==> src/rtl/demux_pkg.sv <==
// ============================================================================
// Module : demux_pkg
// Brief  : Shared constants and helpers for the 1-to-4 stream demultiplexer.
// Rev    : 1.0
// ============================================================================
`default_nettype none

package demux_pkg;

    localparam int NUM_CH = 4;
    localparam int SEL_W  = 2;

    // Ceiling log2, usable in parameter expressions.
    function automatic int clog2(input int value);
        int r;
        int v;
        r = 0;
        v = value - 1;
        while (v > 0) begin
            r = r + 1;
            v = v >> 1;
        end
        return r;
    endfunction

endpackage

`default_nettype wire

==> src/rtl/chan_fifo.sv <==
// ============================================================================
// Module : chan_fifo
// Brief  : Per-channel synchronous FIFO with head-word output and occupancy.
// Rev    : 1.0
// ============================================================================
`default_nettype none

module chan_fifo
    import demux_pkg::*;
#(
    parameter int WIDTH = 2,
    parameter int DEPTH = 2,
    parameter int AW    = clog2(DEPTH)
) (
    input  logic             clk,
    input  logic             rst_n,
    input  logic             i_push,
    input  logic [WIDTH-1:0] i_data,
    input  logic             i_pop,
    output logic [WIDTH-1:0] o_head,
    output logic             o_empty,
    output logic             o_full,
    output logic [AW:0]      o_occ
);

    localparam logic [AW:0] C_FULL = (AW+1)'(DEPTH);
    localparam logic [AW:0] C_ONE  = (AW+1)'(1);

    logic [WIDTH-1:0] r_mem [DEPTH];
    logic [AW-1:0]    r_wr_ptr;
    logic [AW-1:0]    r_rd_ptr;
    logic [AW:0]      r_occ;
    logic [WIDTH-1:0] r_last;

    logic w_empty;
    logic w_full;
    logic w_push;
    logic w_pop;

    assign w_empty = (r_occ == '0);
    assign w_full  = (r_occ == C_FULL);
    assign w_push  = i_push & ~w_full;
    assign w_pop   = i_pop & ~w_empty;

    // Storage is never read while empty, so it needs no reset.
    always_ff @(posedge clk) begin
        if (w_push) begin
            r_mem[r_wr_ptr] <= i_data;
        end
    end

    always_ff @(posedge clk or negedge rst_n) begin
        if (!rst_n) begin
            r_wr_ptr <= '0;
            r_rd_ptr <= '0;
            r_occ    <= '0;
            r_last   <= '0;
        end else begin
            if (w_push) begin
                r_wr_ptr <= r_wr_ptr + AW'(1);
            end
            if (w_pop) begin
                r_rd_ptr <= r_rd_ptr + AW'(1);
                r_last   <= r_mem[r_rd_ptr];
            end
            case ({w_push, w_pop})
                2'b10:   r_occ <= r_occ + C_ONE;
                2'b01:   r_occ <= r_occ - C_ONE;
                default: r_occ <= r_occ;
            endcase
        end
    end

    // An empty channel keeps presenting the last word it delivered.
    assign o_head  = w_empty ? r_last : r_mem[r_rd_ptr];
    assign o_empty = w_empty;
    assign o_full  = w_full;
    assign o_occ   = r_occ;

endmodule

`default_nettype wire

==> src/rtl/demux1_4_stream.sv <==
// ============================================================================
// Module : demux1_4_stream
// Brief  : 1-to-4 stream demultiplexer with an independent FIFO per channel.
// Rev    : 1.0
// ============================================================================
`default_nettype none

module demux1_4_stream
    import demux_pkg::*;
#(
    parameter int WIDTH = 2,
    parameter int DEPTH = 2,
    parameter int CNTW  = 8
) (
    input  logic                   clk,
    input  logic                   rst_n,
    input  logic                   in_valid,
    output logic                   in_ready,
    input  logic [WIDTH-1:0]       in_data,
    input  logic [SEL_W-1:0]       in_sel,
    output logic [NUM_CH-1:0]      out_valid,
    input  logic [NUM_CH-1:0]      out_ready,
    output logic [NUM_CH*WIDTH-1:0] out_data,
    output logic [NUM_CH*CNTW-1:0] out_cnt
);

    localparam int AW = clog2(DEPTH);

    logic               r_live;
    logic [NUM_CH-1:0]  w_push;
    logic [NUM_CH-1:0]  w_full;
    logic [NUM_CH-1:0]  w_empty;
    logic               w_accept;

    // Holds in_ready low until the first edge after reset release.
    always_ff @(posedge clk or negedge rst_n) begin
        if (!rst_n) begin
            r_live <= 1'b0;
        end else begin
            r_live <= 1'b1;
        end
    end

    assign in_ready = r_live & ~w_full[in_sel];
    assign w_accept = in_valid & in_ready;

    genvar k;
    generate
        for (k = 0; k < NUM_CH; k++) begin : g_chan
            logic [CNTW-1:0] r_cnt;
            logic [AW:0]     w_occ;

            assign w_push[k] = w_accept & (in_sel == SEL_W'(k));

            chan_fifo #(
                .WIDTH (WIDTH),
                .DEPTH (DEPTH),
                .AW    (AW)
            ) u_fifo (
                .clk     (clk),
                .rst_n   (rst_n),
                .i_push  (w_push[k]),
                .i_data  (in_data),
                .i_pop   (out_ready[k]),
                .o_head  (out_data[k*WIDTH +: WIDTH]),
                .o_empty (w_empty[k]),
                .o_full  (w_full[k]),
                .o_occ   (w_occ)
            );

            always_ff @(posedge clk or negedge rst_n) begin
                if (!rst_n) begin
                    r_cnt <= '0;
                end else if (w_push[k]) begin
                    r_cnt <= r_cnt + CNTW'(1);
                end
            end

            assign out_valid[k]              = ~w_empty[k];
            assign out_cnt[k*CNTW +: CNTW]   = r_cnt;
        end
    endgenerate

endmodule

`default_nettype wire

==> config.mk <==
export PLATFORM = asap7
export DESIGN_NAME = demux1_4_stream
export DESIGN_NICKNAME = d
export VERILOG_FILES = /design/src/rtl/demux_pkg.sv /design/src/rtl/chan_fifo.sv /design/src/rtl/demux1_4_stream.sv
export SDC_FILE = /design/constraint.sdc
export NUM_CORES = 1
export LEC_CHECK = 0
export BUFFER_PORTS_ARGS = -buffer_cell BUFx4_ASAP7_75t_R
export CAP_MARGIN = 20
export CELL_PAD_IN_SITES_DETAIL_PLACEMENT = 0
export CELL_PAD_IN_SITES_GLOBAL_PLACEMENT = 1
export CORE_MARGIN = 1
export CORE_UTILIZATION = 35
export CORNER = TC
export CTS_CLUSTER_DIAMETER = 8
export CTS_CLUSTER_SIZE = 16
export DETAILED_ROUTE_END_ITERATION = 10
export PLACE_DENSITY_LB_ADDON = 0.1
export SETUP_SLACK_MARGIN = 5.0
export SYNTH_ARGS = -nofsm -noshare
export SYNTH_HDL_FRONTEND = slang
export SYNTH_SLANG_ARGS = --single-unit
==> constraint.sdc <==
# times in ps, capacitances in fF
create_clock -name clk -period 300 [get_ports clk]
set_clock_uncertainty 10 [all_clocks]
set_input_delay 60 -clock clk [delete_from_list [all_inputs] [get_ports clk]]
set_output_delay 60 -clock clk [all_outputs]
set_load 0.5 [all_outputs]
==> metrics.txt, run 1 <==
worst skew pair latency=between 60 and 70 ps; grt ovf=0; antenna-violating nets left=0; Yosys top cell area share=approximately two fifths; CTS buffer count=9; Critical Path Fanout Max=5; R2R Setup Slk=32 ps; H-tree depth=3; Iter 0 DRT Violations=98; period utilisation layout=106%; Post-synth top flop=DFFASRHQNx1; clock period minus worst slack=317 ps; Starting Density=36.1%; post-synth top area cell=DFFASRHQNx1; Max Cap Viol=0; first-pass GRT wire length=1610 um; Synth Area per Inst=~0.15 um^2; Worst Hold Slack=6.28 ps; clock slew at reported path FFs=around 22 ps; GPL Wtd Cong=0.532; top cells by area, synth=DFFASRHQNx1 (38%), DFFHQNx1 (8.2%), XNOR2x1 (8.0%); IO Port Bufs=55; detailed placer's ending HPWL=720 um; Fillers=820; crit path capture=in_ready; antenna diode instance count=0; clock buffer depth=2; Pre-antenna DRT Iters=4; actual slew at the worst max-slew pin=153 ps; RSZ-0062 raised after global routing=true; Min-Delay Path Class=in -> async; WL M3=441 um; crit path DAT=around 250 ps; Die Area=217 um^2; Ys Warns=1; WL M4=between 70 and 80 um; endpoints failing hold=0; share of layout cells above drive strength 1=32.8%; Max Clock Freq=3.16 GHz; WL M2=between 400 and 500 um; Final Max Tran Viols=0; run status=finished, violations left; largest net degree at the start of global routing=58; PwrDens=21,800 mW/mm^2; CP startpoint=g_chan[2].u_fifo.o_occ[1]$_DFFE_PN0P_; Core Rows=46; # DRC=0; multi-input logic area=25.8 um^2; worst ir drop on vdd=0.00389 V; CP Capture Type=output port; Post-Layout Inst Area=69.3 um^2; Worst Path Class, Setup=reg -> out; highest routed layer=M5; Final WS setup=-16.8 ps; Yosys reg bits=73; Detailed Route WL=985 um; Die Span X=14.7 um; DP Worst Slack=between 20 and 25 ps; core area=158 um^2; Yosys cell types=34; reg-to-reg startpoint=g_chan[3].u_fifo.o_occ[0]$_DFFE_PN0P_; Worst setup SP type=flip-flop; Final Setup Violations=6; reg2reg end=g_chan[3].r_cnt[7]$_DFFE_PN0P_; Chip Height=14.7 um; # IOs=56; WP data required=230 ps; Placed Area=between 60 and 70 um^2; failing checks=negative setup slack; Pleak=between 0.04 and 0.05 uW; post-synthesis cell count=373; Synth-to-Final Area Change=21.9%; Synth async-reset ratio=roughly four fifths; register area share after synthesis=a little under half; vias in the first global route=3,359; CTS Hold Buffers Added=0; Sink Count=73; Mapped Area=56.8 um^2; register area=approximately 26 um^2; number of vias per cell=about 6; Vias=3,525; total global-route track usage=~5.9%; root buf cell=BUFx4; Worst slew margin=a little over half; r2r worst-path depth=5; TritonCTS clock tree=built; Post-layout nets=between 500 and 600; Routed wire per std cell=1.65 um
## sequential cells by signal (all words and copies together) (netlist names)
register,flops
g_chan.r_cnt,32
g_chan.u_fifo.r_mem,16
g_chan.u_fifo.o_occ,8
g_chan.u_fifo.r_last,8
g_chan.u_fifo.r_rd_ptr,4
g_chan.u_fifo.r_wr_ptr,4
r_live,1
## report_power, final
| part | switching (uW) | leakage (uW) | internal (uW) |
|---|---|---|---|
| clock | 98.4 | 0.00221 | 104 |
| combinational | 258 | 0.0320 | 415 |
| sequential | 136 | 0.0140 | 501 |
| total | 493 | 0.0482 | 1020 |
## worst min path at each step
| stage | from | to | slack (ps) | depth (start not counted) |
|---|---|---|---|---|
| global placement | g_chan[0].u_fifo.r_mem[0][0]$_DFFE_PP_ | g_chan[0].u_fifo.r_mem[0][0]$_DFFE_PP_ | 44 | 1 |
| global route | rst_n | g_chan[1].r_cnt[5]$_DFFE_PN0P_ | 10 | 1 |
| floorplan | rst_n | g_chan[0].r_cnt[0]$_DFFE_PN0P_ | 29 | 0 |
| detailed placement | g_chan[0].u_fifo.r_mem[0][0]$_DFFE_PP_ | g_chan[0].u_fifo.r_mem[0][0]$_DFFE_PP_ | 45 | 1 |
| finish | rst_n | g_chan[1].r_cnt[5]$_DFFE_PN0P_ | 6 | 1 |
| CTS | rst_n | g_chan[1].r_cnt[5]$_DFFE_PN0P_ | 11 | 1 |
## Yosys cell counts (all sizes together) (8+ instances only)
master / instances
BUF: 9
INV: 66
XNOR2: 48
AND3: 37
NOR2: 22
AO21: 30
DFFHQN: 16
AND4: 11
NAND2: 22
AND5: 8
AND2: 12
OA21: 10
DFFASRHQN: 57
## through the flow
stage	utilization, %	instances	TNS, ps	power (uW)
finish	44.0	598	-49.8	1510
global route	44.0	598	-155	1580
CTS	43.8	594	-97.7	1520
detailed placement	42.3	574	0	1310
global placement	42.3	574	0	1300
floorplan	-	430	0	1080
## metal layers
metal / track usage [%] / vias up
M4: 2.02 / 42
M7: 0 / -
M5: 3.09 / 0
M3: 10.4 / 160
M6: 0 / 0
M2: 13.7 / 1951
M1: - / 1372
## cell families (layout without fill, tap and decap cells)
logic type                Yosys count  in the layout  share of synthesized area (%)
other                               1             58                         0.0769
DFF                                73             73                           46.2
and+or+nand+nor                   122            122                           21.6
buffers and inverters              75            151                           8.26
xor gates and xnor gates           48             48                           14.2
AOI/OAI and AO/OA                  54             54                           9.64
## worst max-delay path, cell delays in order, from the launching register on
cell         delay [ps]
DFFASRHQNx1          80
INVx1                18
AO33x2               45
NOR3x1               18
BUFx4f               21
## area by class of cell
| type | count | area share (%) |
|---|---|---|
| clock buffers | 15 | 2.50 |
| repair buffers | 69 | 10.1 |
| clock inverters | 1 | 0.105 |
| well taps | 92 | 3.87 |
| inverters | 66 | 4.63 |
| multi-input cells | 224 | 37.3 |
| tie cells | 58 | 3.66 |
| flip-flops and latches | 73 | 37.9 |
## what timing repair did
| item | CTS | global route |
|---|---|---|
| setup buffers | 4 | 4 |
| endpoints found under the setup margin | 9 | 10 |
| pin swaps | 5 | 2 |
| gates resized for setup | 9 | 0 |
## cells in the final DEF (no fill, tap or decap), drive strengths merged
cell type and instances:
OR4 1, OA211 6, OA21 10, AO33 2
OR2 1, AND4 11, AOI21 4, XNOR2 48
AND5 8, AOI211 2, NOR3 1, DFFHQN 16
DFFASRHQN 57, NAND3 2, AND2 12, NOR2 22
BUF 84, INV 67, TIEHI 58, AND3 37
OR3 3, OR5 2, NAND2 22, AO21 30
No activity file was read; power rests on OpenSTA's default activity.
==> run 2: changes to the inputs <==
--- a/config.mk
+++ b/config.mk
@@ -12,9 +12,11 @@
 export CORE_MARGIN = 1
 export CORE_UTILIZATION = 35
 export CORNER = TC
+export CTS_BUF_LIST = BUFx4_ASAP7_75t_R BUFx8_ASAP7_75t_R BUFx16f_ASAP7_75t_R
 export CTS_CLUSTER_DIAMETER = 8
 export CTS_CLUSTER_SIZE = 16
 export DETAILED_ROUTE_END_ITERATION = 10
+export GPL_ROUTABILITY_DRIVEN = 0
 export PLACE_DENSITY_LB_ADDON = 0.1
 export SETUP_SLACK_MARGIN = 5.0
 export SYNTH_ARGS = -nofsm -noshare
==> metrics.txt, run 2 (synthesis gave the netlist of run 1 again) <==
vias in the first global route=3,355 (-0.12%); Core Rows=46 (unchanged); Worst Path Class, Setup=reg -> out; RSZ-0062 raised after global routing=true; DP Worst Slack=22.9 ps (unchanged); Final WS setup=-17.2 ps (-0.418 ps); number of vias per cell=5.88 (-0.17%); largest net degree at the start of global routing=58 (unchanged); Crit-path slowest cell=DFFASRHQNx1; Worst Hold Slack=6.38 ps (+0.102 ps); period utilisation layout=106% (+0.14 points); actual slew at the worst max-slew pin=151 ps (-2.17 ps); CTS buffer count=9 (unchanged); clock slew at reported path FFs=22 ps (about the same); critical-path cell list=INVx1 -> AO33x2 -> NOR3x1 -> BUFx4f; Stages on worst setup path=4 (unchanged); M4 usage=2.02% (unchanged); total global-route track usage=5.91% (+0.0098 points); Starting Density=36.1% (unchanged); Worst slew margin=52.9% (+0.68 points); M3 global-route usage=10.4% (-0.014 points); Largest Register=g_chan.r_cnt; root buf cell=BUFx4; Iter 0 DRT Violations=91 (-7.1%); power consumption=1510 uW (-0.20%); PwrDens=21,800 mW/mm^2 (-0.16%); crit path DAT=247 ps (about the same); endpoints failing hold=0 (unchanged); # IOs=56 (unchanged); Final Setup Violations=7 (+1); Critical path buffers and inverters=2 (unchanged); Internal Power=1020 uW (-0.28%); H-tree depth=3 (unchanged); clock buffer depth=2 (unchanged); grt ovf=0 (unchanged); IO Port Bufs=55 (unchanged); Sink Count=73 (unchanged); Final Max Tran Viols=0 (unchanged); Routed wire per std cell=1.65 um (+0.20%); Synth-to-Final Area Change=21.9% (about the same); Largest register FFs=32 (unchanged); Sw Pwr=493 uW (about the same); sequential share of power=42.2% (about the same); Post-layout nets=512 (unchanged); clock period minus worst slack=317 ps (+0.418 ps); Critical Path Fanout Max=5 (unchanged); Detailed Route WL=987 um (+0.20%); Max Clock Freq=3.15 GHz (-0.13%); r2r worst-path depth=5 (unchanged); worst skew pair latency=63 ps (about the same); Min-Delay Path Class=in -> async; GRT busiest layer=M2; Chip Height=14.7 um (unchanged); first-pass GRT wire length=1610 um (unchanged); core area=158 um^2 (unchanged); failing checks=negative setup slack; share of layout cells above drive strength 1=32.8% (unchanged); Pre-antenna DRT Iters=4 (unchanged); Max Cap Viol=0 (unchanged); CP Capture Type=output port; Die Span X=14.7 um (unchanged); worst ir drop on vdd=0.00388 V (-0.20%); Vias=3,519 (-0.17%); commonest non-fill, non-tap cells in the layout=TIEHIx1 (58), BUFx4 (57), DFFASRHQNx1 (57); antenna diode instance count=0 (unchanged); # DRC=0 (unchanged); setup_tns=-51.3 ps (-1.46 ps); Pleak=0.0482 uW (-0.11%); biggest regs=g_chan.r_cnt: 32 flops, g_chan.u_fifo.r_mem: 16 flops; Logic pwr share=44.6% (about the same); CTS Hold Buffers Added=0 (unchanged); TritonCTS clock tree=built; Worst setup SP type=flip-flop; run status=finished, violations left; CP max stage delay=80 ps (about the same); clock share of power=13.2% (-0.2 points); detailed placer's ending HPWL=720 um (unchanged); switch share=32.6% (+0.051 points); Die Area=217 um^2 (unchanged); GRT M2 Usage=13.8% (+0.017 points); cell family with most CP delay=flip-flops; antenna-violating nets left=0 (unchanged); WP data required=230 ps (about the same); commonest non-fill, non-tap cell in the layout=TIEHIx1
## run 2: cell types whose count changed in the layout (fill, tap and decap cells not counted)
cell    previous run  this run
BUFx10             1         0
BUFx2              2         0
BUFx4             55        57
BUFx4f            10         9
BUFx8              2         3
INVx2             14        15
## run 2: cell type report
type | count | area (um^2)
Clock buffer | 14 | 1.65
Clock inverter | 2 | 0.131
Fill cell | 820 | 88.3
Inverter | 66 | 3.21
Multi-Input combinational cell | 224 | 25.8
Sequential cell | 73 | 26.3
Tap cell | 92 | 2.68
Tie cell | 58 | 2.54
Timing Repair Buffer | 69 | 6.97
## run 2: path summary, 6_finish.rpt
path	slack, ps	endpoint	from
hold reg to reg	44	g_chan[0].u_fifo.r_mem[0][0]$_DFFE_PP_	g_chan[0].u_fifo.r_mem[0][0]$_DFFE_PP_
setup reg to reg	32	g_chan[3].r_cnt[7]$_DFFE_PN0P_	g_chan[3].u_fifo.o_occ[0]$_DFFE_PN0P_
max in group asynchronous	232	g_chan[2].r_cnt[2]$_DFFE_PN0P_	rst_n
setup / recovery	-17	in_ready	g_chan[2].u_fifo.o_occ[1]$_DFFE_PN0P_
min in group clk	20	g_chan[1].u_fifo.o_occ[1]$_DFFE_PN0P_	out_ready[1]
hold / removal	6	g_chan[1].r_cnt[5]$_DFFE_PN0P_	rst_n
## run 2: per-stage QoR
| step | std cells | area, um^2 | utilization [%] |
|---|---|---|---|
| floorplan | 430 | 59.3 | - |
| global placement | 574 | 66.7 | 42.3 |
| detailed placement | 574 | 66.7 | 42.3 |
| CTS | 594 | 68.9 | 43.7 |
| global route | 598 | 69.3 | 44.0 |
| finish | 598 | 69.3 | 44.0 |
## run 2: power groups by stage
stage               clock, uW  combinational, uW  sequential, uW
floorplan                   0                436             641
global placement            0                653             650
detailed placement          0                654             651
CTS                       204                676             640
global route              214                711             650
finish                    199                674             637
## run 2: worst reg2reg max path, delay by kind of cell, from the launching register on
kind	cells	stage delay (ps)
DFF	1	77
and+or+nand+nor	1	53
AOI/OAI and AO/OA	1	49
buffers and inverters	2	39
xor gates and xnor gates	1	24
## run 2: what timing repair did
item	in CTS	in global routing
setup endpoints to repair	9	10
pin swaps	5	2
setup buffers	4	4
resized for setup	9	0
## run 2: layer usage
layer / routed length [um] / vias to the layer above / share of wire, %
M4: 74 / 42 / 7.5
M5: 48 / 0 / 4.9
M6: 0 / 0 / 0
M7: 0 / - / 0
M2: 422 / 1951 / 43
M1: - / 1372 / -
M3: 441 / 154 / 45
==> run 3: changes to the inputs <==
--- a/config.mk
+++ b/config.mk
@@ -18,7 +18,8 @@
 export DETAILED_ROUTE_END_ITERATION = 10
 export GPL_ROUTABILITY_DRIVEN = 0
 export PLACE_DENSITY_LB_ADDON = 0.1
-export SETUP_SLACK_MARGIN = 5.0
+export RECOVER_POWER = 100
+export SETUP_SLACK_MARGIN = 10.0
 export SYNTH_ARGS = -nofsm -noshare
 export SYNTH_HDL_FRONTEND = slang
 export SYNTH_SLANG_ARGS = --single-unit
==> constraint.sdc (replaced) <==
# times in ps, capacitances in fF
create_clock -name clk -period 300 [get_ports clk]
set_clock_uncertainty 10 [all_clocks]
set_input_delay 60 -clock clk [delete_from_list [all_inputs] [get_ports clk]]
set_output_delay 60 -clock clk [all_outputs]
set_load 5 [all_outputs]
==> metrics.txt, run 3 (synthesis gave the netlist of run 1 again) <==
run status=finished, violations left; failing checks=negative setup slack; IO Port Bufs=55 (unchanged); reg-to-reg startpoint=g_chan[3].u_fifo.o_occ[1]$_DFFE_PN0P_; CTS buffer count=9 (unchanged); # DRC=0 (unchanged); worst ir drop on vdd=0.00375 V (-3.3%); Pleak=0.0503 uW (+4.3%); Final Max Tran Viols=0 (unchanged); Logic pwr share=51.4% (+6.8 points); CTS Hold Buffers Added=0 (unchanged); clock period minus worst slack=314 ps (-3.62 ps); share of layout cells above drive strength 1=33.8% (+1.0 points); Die Span X=14.7 um (unchanged); Die Area=217 um^2 (unchanged); Worst slew margin=15.2% (-38 points); Max Clock Freq=3.19 GHz (+1.2%); core area=158 um^2 (unchanged); Internal Power=1030 uW (+1.1%); Vias=3,635 (+3.3%); # IOs=56 (unchanged); Largest register FFs=32 (unchanged); total global-route track usage=6.03% (+0.12 points); Starting Density=36.1% (unchanged); RSZ-0062 raised after global routing=true; detailed placer's ending HPWL=711 um (-1.2%); Detailed Route WL=1000 um (+1.4%); antenna-violating nets left=0 (unchanged); clock share of power=10.9% (-2.3 points); crit path DAT=244 ps (-4 ps); WP data required=230 ps (about the same); Max Cap Viol=0 (unchanged); Synth-to-Final Area Change=23.5%; Critical Path Fanout Max=4 (-1); worst hold start=out_ready[1]; grt ovf=0 (unchanged); Worst Path Class, Setup=reg -> out; hold depth=3; largest net degree at the start of global routing=58 (unchanged); biggest regs=g_chan.r_cnt: 32 flops, g_chan.u_fifo.r_mem: 16 flops; Final WS setup=-13.6 ps (+3.62 ps); endpoints failing hold=0 (unchanged); Sw Pwr=671 uW (+36%); Post-layout nets=523 (+2.1%); Iter 0 DRT Violations=84 (-7.7%); vias in the first global route=3,490 (+4.0%); Final Util=44.5% (+0.57 points); first-pass GRT wire length=1650 um (+2.2%); sequential share of power=37.7% (-4.5 points); antenna diode instance count=0 (unchanged); number of vias per cell=5.97 (+1.4%); actual slew at the worst max-slew pin=271 ps (+121 ps); Worst setup SP type=flip-flop; H-tree depth=3 (unchanged); Core Rows=46 (unchanged); DP Worst Slack=15.9 ps (-7.08 ps); Largest Register=g_chan.r_cnt; Hold Path End=g_chan[1].u_fifo.o_occ[1]$_DFFE_PN0P_; Routed wire per std cell=1.64 um (-0.41%); clock slew at reported path FFs=23 ps (about the same); CP Capture Type=output port; Sink Count=73 (unchanged); TritonCTS clock tree=built; commonest non-fill, non-tap cells in the layout=TIEHIx1 (58), DFFASRHQNx1 (57), BUFx4 (54); commonest non-fill, non-tap cell in the layout=TIEHIx1; worst skew pair latency=63 ps (about the same); clock buffer depth=2 (unchanged); Final Setup Violations=10 (+3); R2R Setup Slk=20 ps (-12 ps); period utilisation layout=105% (-1.2 points); reg2reg end=g_chan[3].u_fifo.o_occ[1]$_DFFE_PN0P_; r2r worst-path depth=10 (+5); root buf cell=BUFx4; Chip Height=14.7 um (unchanged); Pre-antenna DRT Iters=4 (unchanged); PwrDens=24,200 mW/mm^2 (+11%); switch share=39.5% (+6.9 points); Min-Delay Path Class=in -> reg
## run 3: worst max-delay path by stage
stage,from,to,depth (start not counted)
final,g_chan[2].u_fifo.o_occ[1]$_DFFE_PN0P_,out_data[5],5
after detailed placement,in_sel[0],in_ready,6
after global routing,g_chan[2].u_fifo.o_occ[1]$_DFFE_PN0P_,out_data[5],5
after floorplan,in_sel[0],in_ready,6
after global placement,in_sel[0],in_ready,6
after CTS,g_chan[3].u_fifo.o_occ[1]$_DFFE_PN0P_,in_ready,4
## run 3: what timing repair did
item	in CTS	in global routing
setup endpoints to repair	11	13
pin swaps	7	3
setup buffers	17	5
resized for setup	19	3
## run 3: layer usage
layer | up-vias | wire, um | global-route usage, %
M1 | 1386 | - | -
M2 | 2051 | 422 | 13.8
M3 | 156 | 465 | 11.0
M4 | 42 | 76 | 2.00
M5 | 0 | 37 | 2.99
M6 | 0 | 0 | 0
M7 | - | 0 | 0
## run 3: area by class of cell
class                           instances  area (um^2)
Tap cell                               92         2.68
Timing Repair Buffer                   80         8.21
Inverter                               66         3.18
Fill cell                             834         87.4
Sequential cell                        73         26.3
Tie cell                               58         2.54
Multi-Input combinational cell        224         25.7
Clock buffer                           13         1.40
Clock inverter                          3        0.190
## run 3: power by group through the flow
stage / Sequential, uW / Combinational, uW / Clock, uW
global placement: 656 / 819 / 0
detailed placement: 656 / 821 / 0
finish: 641 / 873 / 185
floorplan: 641 / 614 / 0
global route: 653 / 910 / 199
CTS: 645 / 869 / 190
## run 3: metrics by stage
step | instance area [um^2] | hold slack, ps | setup TNS, ps | power, uW | cells
after floorplan | 59.3 | 28.8 | 0 | 1250 | 430
after global placement | 66.6 | 44.6 | 0 | 1480 | 573
after detailed placement | 66.6 | 45.1 | 0 | 1480 | 573
after CTS | 70.1 | 8.72 | -122 | 1700 | 606
after global routing | 70.2 | 14.3 | -212 | 1760 | 609
final | 70.2 | 19.5 | -95.9 | 1700 | 609
## run 3: critical path, cell delays in order (launching register included)
cell         delay, ps
DFFASRHQNx1         68
BUFx3               29
NAND2x2             18
BUFx3               24
AO21x1              21
BUFx6f              20
